--- src/rtl/sdram_sched_pkg.sv ---
// Shared types and helpers for the SDRAM access scheduler.
package sdram_sched_pkg;

  typedef enum logic [2:0] {
    StIdle,
    StWrGo,
    StWrWait,
    StRdGo,
    StRdWait,
    StErr
  } sched_state_e;

  localparam logic DirWrite = 1'b0;
  localparam logic DirRead  = 1'b1;

  // Legal bursts are powers of two in [4, region] so a burst never straddles the wrap.
  function automatic logic burst_len_illegal(input logic [31:0] len, input logic [31:0] region);
    return (len == 32'd0) || ((len & (len - 32'd1)) != 32'd0) || (len < 32'd4) || (len > region);
  endfunction

endpackage

--- src/rtl/sdram_sched_ptr.sv ---
// Byte pointer into the circular capture region; advances by step and wraps at the region size.
module sdram_sched_ptr #(
  parameter logic [31:0] RegionBytes = 32'h0001_0000
) (
  input  logic        clk_i,
  input  logic        rst_i,
  input  logic        clr_i,
  input  logic        adv_i,
  input  logic [31:0] step_i,
  output logic [31:0] ptr_o
);

  logic [31:0] ptr_d, ptr_q;

  always_comb begin
    ptr_d = ptr_q;
    if (clr_i) begin
      ptr_d = 32'd0;
    end else if (adv_i) begin
      ptr_d = (ptr_q + step_i) & (RegionBytes - 32'd1);
    end
  end

  always_ff @(posedge clk_i or posedge rst_i) begin
    if (rst_i) begin
      ptr_q <= 32'd0;
    end else begin
      ptr_q <= ptr_d;
    end
  end

  assign ptr_o = ptr_q;

endmodule

--- src/rtl/sdram_access_sched.sv ---
// Arbitrates SDRAM bursts between the capture writer and readback reader over a circular region.
module sdram_access_sched
  import sdram_sched_pkg::*;
#(
  parameter logic [31:0] BASE_ADDR      = 32'h0000_0000,
  parameter logic [31:0] REGION_BYTES   = 32'h0001_0000,
  parameter int unsigned TIMEOUT_CYCLES = 65535
) (
  input  logic        clk,
  input  logic        reset,
  input  logic        enable,
  input  logic [31:0] cfg_burst_bytes,
  input  logic        clr_status,
  input  logic        wr_req,
  input  logic        rd_req,
  output logic        wr_grant,
  output logic        rd_grant,
  output logic        write_control_go,
  input  logic        write_control_done,
  output logic [31:0] control_write_base,
  output logic [31:0] control_write_length,
  output logic        write_control_fixed_location,
  output logic        read_control_go,
  input  logic        read_control_done,
  output logic [31:0] control_read_base,
  output logic [31:0] control_read_length,
  output logic        read_control_fixed_location,
  output logic [31:0] fill_bytes,
  output logic        busy,
  output logic        cfg_err,
  output logic        overflow,
  output logic        timeout_err
);

  localparam logic [31:0] TimeoutLast = 32'(TIMEOUT_CYCLES - 1);

  sched_state_e state_d, state_q;
  logic [31:0]  len_d, len_q;
  logic [31:0]  fill_d, fill_q;
  logic [31:0]  cnt_d, cnt_q;
  logic         cfg_err_d, cfg_err_q;
  logic         last_d, last_q;
  logic         overflow_d, overflow_q;
  logic         timeout_d, timeout_q;
  logic         enable_q;

  logic         cfg_load, run_ok, wr_fits, rd_ok, wr_elig, rd_elig;
  logic         ovf_set, to_set, wr_adv, rd_adv, ptr_clr;
  logic [32:0]  fill_plus;
  logic [31:0]  wr_ptr, rd_ptr;

  assign cfg_load  = enable & ~enable_q & (state_q == StIdle);
  // Hold off grants in the latch cycle so eligibility never uses a stale length.
  assign run_ok    = enable & ~cfg_err_q & ~cfg_load;
  assign fill_plus = {1'b0, fill_q} + {1'b0, len_q};
  assign wr_fits   = fill_plus <= {1'b0, REGION_BYTES};
  assign rd_ok     = fill_q >= len_q;
  assign wr_elig   = run_ok & wr_req & wr_fits;
  assign rd_elig   = run_ok & rd_req & rd_ok;

  always_comb begin
    state_d          = state_q;
    len_d            = len_q;
    cfg_err_d        = cfg_err_q;
    fill_d           = fill_q;
    last_d           = last_q;
    cnt_d            = cnt_q;
    ovf_set          = 1'b0;
    to_set           = 1'b0;
    wr_adv           = 1'b0;
    rd_adv           = 1'b0;
    ptr_clr          = 1'b0;
    write_control_go = 1'b0;
    read_control_go  = 1'b0;
    wr_grant         = 1'b0;
    rd_grant         = 1'b0;

    unique case (state_q)
      StIdle: begin
        if (cfg_load) begin
          len_d     = cfg_burst_bytes;
          cfg_err_d = burst_len_illegal(cfg_burst_bytes, REGION_BYTES);
        end else begin
          ovf_set = run_ok & wr_req & ~wr_fits;
          if (wr_elig && (!rd_elig || last_q == DirRead)) begin
            state_d = StWrGo;
          end else if (rd_elig) begin
            state_d = StRdGo;
          end
        end
      end
      StWrGo: begin
        write_control_go = 1'b1;
        wr_grant         = 1'b1;
        cnt_d            = 32'd0;
        state_d          = StWrWait;
      end
      StWrWait: begin
        if (write_control_done) begin
          wr_adv  = 1'b1;
          fill_d  = fill_q + len_q;
          last_d  = DirWrite;
          state_d = StIdle;
        end else if (cnt_q == TimeoutLast) begin
          to_set  = 1'b1;
          state_d = StErr;
        end else begin
          cnt_d = cnt_q + 32'd1;
        end
      end
      StRdGo: begin
        read_control_go = 1'b1;
        rd_grant        = 1'b1;
        cnt_d           = 32'd0;
        state_d         = StRdWait;
      end
      StRdWait: begin
        if (read_control_done) begin
          rd_adv  = 1'b1;
          fill_d  = fill_q - len_q;
          last_d  = DirRead;
          state_d = StIdle;
        end else if (cnt_q == TimeoutLast) begin
          to_set  = 1'b1;
          state_d = StErr;
        end else begin
          cnt_d = cnt_q + 32'd1;
        end
      end
      StErr: begin
        if (!enable) begin
          ptr_clr = 1'b1;
          fill_d  = 32'd0;
          state_d = StIdle;
        end
      end
      default: state_d = StIdle;
    endcase

    overflow_d = ovf_set | (overflow_q & ~clr_status);
    timeout_d  = to_set | (timeout_q & ~clr_status);
  end

  always_ff @(posedge clk or posedge reset) begin
    if (reset) begin
      state_q    <= StIdle;
      len_q      <= 32'd0;
      fill_q     <= 32'd0;
      cnt_q      <= 32'd0;
      cfg_err_q  <= 1'b0;
      last_q     <= DirRead;
      overflow_q <= 1'b0;
      timeout_q  <= 1'b0;
      enable_q   <= 1'b0;
    end else begin
      state_q    <= state_d;
      len_q      <= len_d;
      fill_q     <= fill_d;
      cnt_q      <= cnt_d;
      cfg_err_q  <= cfg_err_d;
      last_q     <= last_d;
      overflow_q <= overflow_d;
      timeout_q  <= timeout_d;
      enable_q   <= enable;
    end
  end

  sdram_sched_ptr #(
    .RegionBytes(REGION_BYTES)
  ) u_wr_ptr (
    .clk_i (clk),
    .rst_i (reset),
    .clr_i (ptr_clr),
    .adv_i (wr_adv),
    .step_i(len_q),
    .ptr_o (wr_ptr)
  );

  sdram_sched_ptr #(
    .RegionBytes(REGION_BYTES)
  ) u_rd_ptr (
    .clk_i (clk),
    .rst_i (reset),
    .clr_i (ptr_clr),
    .adv_i (rd_adv),
    .step_i(len_q),
    .ptr_o (rd_ptr)
  );

  assign control_write_base           = BASE_ADDR + wr_ptr;
  assign control_write_length         = len_q;
  assign write_control_fixed_location = 1'b1;
  assign control_read_base            = BASE_ADDR + rd_ptr;
  assign control_read_length          = len_q;
  assign read_control_fixed_location  = 1'b1;
  assign fill_bytes                   = fill_q;
  assign busy                         = (state_q != StIdle) && (state_q != StErr);
  assign cfg_err                      = cfg_err_q;
  assign overflow                     = overflow_q;
  assign timeout_err                  = timeout_q;

endmodule

--- config.mk ---
export PLATFORM = ihp-sg13g2
export DESIGN_NAME = sdram_access_sched
export DESIGN_NICKNAME = d
export VERILOG_FILES = /design/src/rtl/sdram_sched_pkg.sv /design/src/rtl/sdram_sched_ptr.sv /design/src/rtl/sdram_access_sched.sv
export SDC_FILE = /design/constraint.sdc
export NUM_CORES = 1
export LEC_CHECK = 0
export BUFFER_PORTS_ARGS = -buffer_cell sg13g2_buf_2
export CAP_MARGIN = 20
export CORE_ASPECT_RATIO = 0.7
export CORE_MARGIN = 17
export CORE_UTILIZATION = 55
export CTS_CLUSTER_SIZE = 6
export DETAILED_ROUTE_END_ITERATION = 6
export GPL_TIMING_DRIVEN = 0
export PLACE_DENSITY = 0.89
export SETUP_SLACK_MARGIN = 0.15
export SLEW_MARGIN = 5
export SYNTH_ARGS = -nofsm -noshare
export SYNTH_HDL_FRONTEND = slang
export SYNTH_HIERARCHICAL = 1
export SYNTH_SLANG_ARGS = --single-unit
--- constraint.sdc ---
create_clock -name clk -period 5.4 [get_ports clk]
set_input_delay 0.27 -clock clk [delete_from_list [all_inputs] [get_ports clk]]
set_output_delay 0.27 -clock clk [all_outputs]
set_load 0.01 [all_outputs]
==> reports/metrics.cfg, run 1 <==
[pwr]
p_seq_frac=0.259
cellPowerDensity_nw_per_um2=311
switching_share=0.424
finalPower_mw=8.09
vdd_drop_max_v=0.00835
pwr-share-comb=0.582
intPower_mw=4.66
power.leakage_nw=967
p_switching_mw=3.43
pwr-share-clk=0.158

[grt]
grt_pass1_vias=12700
grt_pass1_wl_um=88500
grt_max_degree=17
track_usage=0.137
globalRouteOverflowTotal=0
antenna_found_initial=0

[detailed_routing]
viasPerCell=6.67
post_drt_wl_per_cell_um=28.7
ant_nets=0
drc=0
drt_iter0_markers=1291
drt_pass1_iterations=5
wirelength_um=59200
vias=13800

[clock_network]
cts_max_path_buffers=3
htree_levels=5
hold_buffers=1
clkSlewWorstSetupHoldPaths_ns=0.02
root_buffer=buf_8
clock_sinks=136
cts_inserted_buffers=49
cts-resized-gates=0
postCtsSetupBuffers=0
cts_tree=built
clock_latency_ns=0.37

[cells_and_area]
drive_gt1_frac=0.145
final_area_um2=26000
fin_util=0.672
area_growth_pct=18.8
diodes=0
fin_nets=2099
layout_commonest_cell=buf_1
finalNonFillerCells=2065
mostFrequentLayoutCells=buf_1, buf_2, nor2_1

[worst_setup_path]
cp_max_fo=8
crit_path_end_kind=flip-flop
cp_cell_sequence=buf_1 > buf_1 > buf_1 > buf_1 > nand2_1 > o21ai_1 > a221oi_1 > buf_2 > nor3_2 > a221oi_1 > o21ai_1 > buf_4 > buf_1 > a21oi_1 > o21ai_1 > nand4_1 > nor4_2 > nand4_1 > o21ai_1 > o21ai_1
critPathArrivalTime_ns=3.50
crit_buf_inv=7
critPathKind=reg -> reg
cp_slowest_cell=buf_1
critical_path.max_stage_delay_ns=0.24
cp.required_ns=5.64
crit_family=buffers and inverters
cp-start-kind=flip-flop

[logic_synthesis]
synthCells=1698
syn_area_um2=21900
ys_seq_area_frac=0.304
synth_ff_type=dfrbpq_1
ys_ff_latch=136
syn_avg_cell_area_um2=12.9
synth_warnings=5
ys_types=43

[sta]
maxSlewViolCount=0
tns_ns=0
finClkSkew_ns=0.00822
setup_ws_ns=2.14
relSlewSlack=0.781
final.min_clock_period_ns=3.26
hold_violations=0
drv_fanout=1
timing.final.crit_share=0.603
worst_pin_slew_ns=0.550
grt_setup_unrepaired=no
setup_violations=0
holdWs_ns=0.0601
fmax_mhz=307

[placement]
gp_congestion=0.565
port_buffers=175
dp.cells=2007
dp.final_hpwl_um=46600
place_area_um2=24500
post-place-ws_ns=2.27

[floorplanning]
core_um2=38700
die_area_um2=54800
taps=0
io_pins=210
die_height_um=201
die_w_um=273
rows=43
initial_core_util=0.566

[status]
violations=fanout limit
status=finished, violations left

[flow_run]
maxCapViolations=0

[min_path]
hold_class=in -> reg

[cell families (layout without fill, tap and decap cells)]
| kind of cell | after synthesis | after routing | share of synthesized area |
|---|---|---|---|
| flip-flops | 136 | 136 | 0.304 |
| other | 3 | 34 | 0.000994 |
| AND/OR/NAND/NOR | 773 | 773 | 0.314 |
| AO/OA/AOI/OAI | 354 | 354 | 0.163 |
| buffers and inverters | 258 | 594 | 0.0959 |
| XOR/XNOR | 137 | 137 | 0.0908 |
| multiplexers | 37 | 37 | 0.0307 |
[worst reg2reg max path: cells and delay by family (launching register included)]
family                 cells  stage delay, ns
AOI/OAI and AO/OA          8            0.95
buffers and inverters      7            1.18
and+or+nand+nor            5            0.85
DFF                        1            0.16
[flip-flops by register name, summed over array words and instances (netlist names)]
| register | count |
|---|---|
| timeout_err | 1 |
| fill_bytes | 32 |
| control_read_length | 32 |
| u_rd_ptr/ptr_o | 16 |
| overflow | 1 |
| cnt_q | 32 |
| state_q | 3 |
| u_wr_ptr/ptr_o | 16 |
| last_q | 1 |
| enable_q | 1 |
| cfg_err | 1 |
[final timing paths]
kind	slack [ns]	cells after the start	endpoint	startpoint
min reg2reg	0.30	2	overflow$_DFF_PP0_	overflow$_DFF_PP0_
max in group asynchronous	4.35	5	control_read_length[7]$_DFFE_PP0P_	reset
min in group asynchronous	0.18	2	u_wr_ptr/ptr_o[4]$_DFFE_PP0P_	reset
max	2.14	20	state_q[1]$_DFFE_PP0P_	control_read_length[2]$_DFFE_PP0P_
max reg2reg	2.14	20	state_q[1]$_DFFE_PP0P_	control_read_length[2]$_DFFE_PP0P_
min	0.06	2	overflow$_DFF_PP0_	clr_status
[routing by layer]
| layer | vias up | routed length [um] | GRT usage |
|---|---|---|---|
| Metal5 | - | 268 | 0.000568 |
| Metal4 | 41 | 5290 | 0.00844 |
| Metal3 | 983 | 26400 | 0.226 |
| Metal2 | 6177 | 27200 | 0.326 |
| Metal1 | 6568 | - | - |
[cell type report]
cell class | instances | area (um^2)
fill | 1932 | 12700
tie | 34 | 247
timing repair buffer | 279 | 2350
inverter | 71 | 386
clock buffer | 49 | 1500
clock inverter | 8 | 43.5
buffer | 187 | 1710
multi-input combinational | 1301 | 13100
sequential | 136 | 6660
[power by group through the flow]
stage | clock network (mW) | logic, mW | registers, mW
2_1_floorplan | 0 | 3.09 | 2.18
3_3_place_gp | 0 | 4.10 | 2.20
3_5_place_dp | 0 | 4.53 | 2.10
4_1_cts | 1.28 | 4.58 | 2.09
5_1_grt | 1.33 | 5.08 | 2.13
6_report | 1.28 | 4.71 | 2.10
[synthesized netlist by cell type (3+ instances only)]
library cell / number / share of area
inv_1: 71 / 0.018
dfrbpq_1: 136 / 0.30
nor2_1: 194 / 0.064
or2_1: 24 / 0.0099
nand3_1: 52 / 0.022
buf_2: 23 / 0.0095
xnor2_1: 81 / 0.054
nor2b_1: 45 / 0.019
a21o_1: 28 / 0.016
xor2_1: 56 / 0.037
a21oi_1: 102 / 0.042
nor3_1: 61 / 0.025
o21ai_1: 152 / 0.063
nor2_2: 3 / 0.0015
nor3_2: 7 / 0.0052
buf_4: 15 / 0.0099
buf_1: 139 / 0.046
or2_2: 5 / 0.0025
nand4_1: 26 / 0.013
or4_1: 7 / 0.0046
and4_1: 5 / 0.0033
and2_1: 43 / 0.018
buf_8: 8 / 0.0086
a221oi_1: 32 / 0.021
nand3b_1: 23 / 0.013
mux2_1: 36 / 0.030
nand2b_1: 43 / 0.018
a22oi_1: 38 / 0.019
nand2_1: 157 / 0.052
nor4_1: 35 / 0.017
or3_1: 17 / 0.0099
and3_1: 16 / 0.0093
Note: power is estimated with default switching activity, not from simulation.
==> run 2: changes to the inputs <==
- clock period: 5.4 -> 3.3 ns (I/O delays scaled with it)
==> run 2 against run 1 <==
Net effect: the flow still finishes with violations (fanout limit); clock-buffer cell count is the same; sequential power grew 63%; maximum frequency up 5.1%; sequential cell count did not move.
==> reports/metrics.cfg, run 2 (same netlist as run 1, synthesis figures left out) <==
[floorplanning]
taps=0
die_area_um2=54800
io_pins=210
die_w_um=273
rows=43
initial_core_util=0.566
die_height_um=201
core_um2=38700

[min_path]
min_to=control_read_length[31]$_DFFE_PP0P_
worstHoldStart=cfg_burst_bytes[31]
hold_class=in -> reg
whs_path_depth=2

[placement]
gp_congestion=0.565
place_area_um2=24500
dp.final_hpwl_um=46600
dp.cells=2007
post-place-ws_ns=0.173
port_buffers=175

[grt]
grt_pass1_vias=12800
metal2_usage=0.332
gr-max-usage-layer=Metal2
globalRouteOverflowTotal=0
use_metal4=0.00931
grt_max_degree=17
metal3_usage=0.226
track_usage=0.139
grt_pass1_wl_um=89500
antenna_found_initial=0

[detailed_routing]
drc=0
drt_iter0_markers=1247
routed-wl-metal3_um=26500
dr_wl_metal4_um=5500
drt_pass1_iterations=5
ant_nets=0
post_drt_wl_per_cell_um=28.9
wirelength_um=60400
viasPerCell=6.68
vias=14000
routedLengthmetal2_um=28000

[cells_and_area]
layout_commonest_cell=buf_1
fin_nets=2123
mostFrequentLayoutCells=buf_1, buf_2, nor2_1
final_area_um2=26400
finalNonFillerCells=2089
drive_gt1_frac=0.150
fillers=1899
diodes=0
area_growth_pct=20.6
regArea_um2=6660
multi_input_area_um2=13100

[sta]
hold_violations=0
maxSlewViolCount=0
timing.final.crit_share=0.939
relSlewSlack=0.826
finClkSkew_ns=0.00957
worst_pin_slew_ns=0.437
tns_ns=0
drv_fanout=1
final.min_clock_period_ns=3.10
setup_ws_ns=0.200
grt_setup_unrepaired=yes
setup_violations=0
fmax_mhz=323

[worst_setup_path]
rr_startpoint=control_read_length[11]$_DFFE_PP0P_
critPathArrivalTime_ns=3.33
critPathKind=reg -> reg
rr_endpoint=state_q[1]$_DFFE_PP0P_
crit_path_end_kind=flip-flop
cp.required_ns=3.53
cp_max_fo=8
reg2reg_slack_ns=0.20
reg2reg_depth=19
cp-start-kind=flip-flop

[status]
status=finished, violations left
violations=fanout limit

[clock_network]
clock_sinks=136
root_buffer=buf_8
clock_latency_ns=0.37
clkSlewWorstSetupHoldPaths_ns=0.03
htree_levels=5
cts_tree=built
cts_inserted_buffers=49
cts_max_path_buffers=3

[pwr]
power.leakage_nw=951
cellPowerDensity_nw_per_um2=505
vdd_drop_max_v=0.0104
finalPower_mw=13.3

[flow_run]
maxCapViolations=0

run 2: cell count changes in the layout (fill, tap and decap cells not counted), sizes merged:
cell,delta
dlygate4sd3,+19
buf,+5
run 2: worst max path at each step:
stage	start	end	slack, ns
2_1_floorplan	control_read_length[8]$_DFFE_PP0P_	state_q[1]$_DFFE_PP0P_	0.97
3_3_place_gp	reset	cnt_q[22]$_DFFE_PP0P_	0.33
3_5_place_dp	control_read_length[2]$_DFFE_PP0P_	state_q[1]$_DFFE_PP0P_	0.17
4_1_cts	control_read_length[0]$_DFFE_PP0P_	state_q[1]$_DFFE_PP0P_	0.17
5_1_grt	control_read_length[11]$_DFFE_PP0P_	state_q[1]$_DFFE_PP0P_	0.07
6_report	control_read_length[11]$_DFFE_PP0P_	state_q[1]$_DFFE_PP0P_	0.20
run 2: final cells by class:
cell class                      instances  area share
Multi-Input combinational cell       1301       0.497
Sequential cell                       136       0.252
Timing Repair Buffer                  303       0.103
Buffer                                187      0.0649
Clock buffer                           49      0.0569
Inverter                               71      0.0146
Tie cell                               34     0.00934
Clock inverter                          8     0.00165
run 2: where the power goes:
part           internal (mW)  switching, mW
Sequential              3.05          0.387
Combinational           3.18           4.63
Clock                   1.44          0.654
run 2: repair_timing:
action / in CTS / in global routing
endpoints found under the setup margin: 1 / 8
hold endpoints to repair: 21 / 0
resized for setup: 1 / 11
hold buffers: 20 / 0
setup buffers: 0 / 5
pin swaps: 0 / 6
run 2: per-layer routing:
metal / vias up / part of all wire
Metal5: - / 0.0058
Metal4: 45 / 0.091
Metal3: 982 / 0.44
Metal2: 6320 / 0.46
Metal1: 6608 / -
run 2: worst max-delay path, cell delays in order (launching register included):
cell	delay, ns
dfrbpq_1	0.18
buf_1	0.16
buf_1	0.14
buf_1	0.15
nor2b_1	0.19
nor4_2	0.08
nor4_1	0.30
nand4_1	0.23
buf_4	0.15
nand4_1	0.06
buf_2	0.10
a221oi_1	0.10
buf_4	0.13
o21ai_1	0.10
nand3_1	0.18
a22oi_1	0.17
nand2_2	0.11
a221oi_1	0.17
o21ai_1	0.13
o21ai_1	0.13
run 2: through the flow:
stage | util | hold WS (ns)
floorplan | - | 0.197
global placement | 0.613 | 0.275
detailed placement | 0.632 | 0.273
CTS | 0.681 | 0.00207
global route | 0.683 | 0.000991
finish | 0.683 | 0.0276
==> run 3: changes to the inputs <==
- RECOVER_POWER: unset -> 50
==> run 3 against run 2 <==
Net effect: the run still ends with fanout limit unresolved; clock skew decreased by 0.00098 ns; maximum frequency fell by 0.17%; hold slack got worse by 0.0010 ns; sequential cell count stayed put; largest cell class unchanged.
==> reports/metrics.cfg, run 3 (same netlist as run 1, synthesis figures left out) <==
[status]
violations=fanout limit
status=finished, violations left

[grt]
grt_pass1_wl_um=89500
grt_pass1_vias=12800
globalRouteOverflowTotal=0
grt_max_degree=17
antenna_found_initial=0
track_usage=0.139

[worst_setup_path]
cp-start-kind=flip-flop
rr_startpoint=control_read_length[11]$_DFFE_PP0P_
rr_endpoint=state_q[1]$_DFFE_PP0P_
reg2reg_depth=19
critPathKind=reg -> reg
reg2reg_slack_ns=0.20
cp.required_ns=3.53
cp_max_fo=8
crit_path_end_kind=flip-flop
critPathArrivalTime_ns=3.33

[pwr]
pwr-share-clk=0.158
p_seq_frac=0.259
pwr-share-comb=0.583
switching_share=0.428
cellPowerDensity_nw_per_um2=504
intPower_mw=7.58
vdd_drop_max_v=0.0104
p_switching_mw=5.67
power.leakage_nw=948

[floorplanning]
die_area_um2=54800
taps=0
die_w_um=273
rows=43
core_um2=38700
io_pins=210
initial_core_util=0.566
die_height_um=201

[sta]
timing.final.crit_share=0.941
setup_ws_ns=0.195
finClkSkew_ns=0.00860
maxSlewViolCount=0
final.min_clock_period_ns=3.10
tns_ns=0
worst_pin_slew_ns=0.425
fmax_mhz=322
relSlewSlack=0.830
drv_fanout=1
hold_violations=0
setup_violations=0
grt_setup_unrepaired=yes
holdWs_ns=0.0266

[clock_network]
clock_sinks=136
cts_tree=built
htree_levels=5
cts_inserted_buffers=49
root_buffer=buf_8
clkSlewWorstSetupHoldPaths_ns=0.03
cts_max_path_buffers=3
clock_latency_ns=0.37

[cells_and_area]
finalNonFillerCells=2089
mostFrequentLayoutCells=buf_1, nor2_1, nand2_1
fin_nets=2123
fillers=1952
diodes=0
layout_commonest_cell=buf_1
drive_gt1_frac=0.109
area_growth_pct=19.9

[min_path]
worstHoldStart=cfg_burst_bytes[31]
min_to=control_read_length[31]$_DFFE_PP0P_
whs_path_depth=2
hold_class=in -> reg

[detailed_routing]
routedLengthmetal2_um=28200
viasPerCell=6.64
routed-wl-metal3_um=26500
drc=0
drt_pass1_iterations=5
drt_iter0_markers=1208
ant_nets=0
dr_wl_metal4_um=5340
vias=13900
post_drt_wl_per_cell_um=28.9
wirelength_um=60500

[placement]
dp.cells=2007
dp.final_hpwl_um=46600
port_buffers=175
post-place-ws_ns=0.173
gp_congestion=0.565

[flow_run]
maxCapViolations=0

==> run 3: cell types whose count changed in the layout (fill, tap and decap cells not counted) <==
cell / previous run / this run
buf_1: 237 / 322
buf_2: 206 / 121
==> run 3: worst max-delay path by stage <==
stage                                                   start                endpoint  slack, ns  cells past startpoint
after floorplan            control_read_length[8]$_DFFE_PP0P_  state_q[1]$_DFFE_PP0P_       0.97                     16
after global placement                                  reset   cnt_q[22]$_DFFE_PP0P_       0.33                      2
after detailed placement   control_read_length[2]$_DFFE_PP0P_  state_q[1]$_DFFE_PP0P_       0.17                     20
after CTS                  control_read_length[0]$_DFFE_PP0P_  state_q[1]$_DFFE_PP0P_       0.17                     19
after global routing      control_read_length[11]$_DFFE_PP0P_  state_q[1]$_DFFE_PP0P_       0.07                     19
final                     control_read_length[11]$_DFFE_PP0P_  state_q[1]$_DFFE_PP0P_       0.20                     19
==> run 3: metal layers <==
| metal | GRT usage | vias to the layer above | share of wire |
|---|---|---|---|
| Metal5 | 0.000568 | - | 0.0067 |
| Metal4 | 0.00931 | 35 | 0.088 |
| Metal3 | 0.226 | 922 | 0.44 |
| Metal2 | 0.332 | 6321 | 0.47 |
| Metal1 | - | 6603 | - |
==> run 3: repair_timing <==
item	in CTS	in global routing
endpoints found under the setup margin	1	8
setup buffers	0	5
resized for setup	1	11
pin swaps	0	6
hold buffers	20	0
endpoints found under the hold margin	21	0
==> run 3: final cells by class <==
cell class,count,area [um^2],share of cell area
Tie cell,34,247,0.00939
Sequential cell,136,6660,0.254
Inverter,71,386,0.0147
Clock buffer,49,1500,0.0573
Multi-Input combinational cell,1301,13100,0.500
Clock inverter,8,43.5,0.00166
Buffer,187,1710,0.0653
Timing Repair Buffer,303,2570,0.0980
==> run 3: power by group through the flow <==
stage	logic, mW	clock network (mW)	registers, mW
floorplan	5.06	0	3.57
global route	8.32	2.17	3.48
CTS	7.52	2.09	3.43
detailed placement	7.41	0	3.44
finish	7.72	2.10	3.43
global placement	6.71	0	3.60
==> run 3: worst max-delay path: stages, from the launching register on <==
cell      delay (ns)
dfrbpq_1        0.18
buf_1           0.17
buf_1           0.14
buf_1           0.16
nand2b_1        0.11
nand2_1         0.10
nor4_1          0.34
nand4_1         0.22
buf_4           0.14
nand4_1         0.05
buf_2           0.10
a221oi_1        0.10
buf_4           0.13
o21ai_1         0.10
nand3_1         0.18
a22oi_1         0.17
nand2_2         0.12
a221oi_1        0.17
o21ai_1         0.13
o21ai_1         0.13
==> run 3: metrics by stage <==
| step | utilization | cell area [um^2] | power [mW] |
|---|---|---|---|
| floorplan | - | 22100 | 8.63 |
| finish | 0.679 | 26300 | 13.3 |
| global route | 0.679 | 26300 | 14.0 |
| detailed placement | 0.632 | 24500 | 10.8 |
| CTS | 0.681 | 26300 | 13.0 |
| global placement | 0.613 | 23700 | 10.3 |
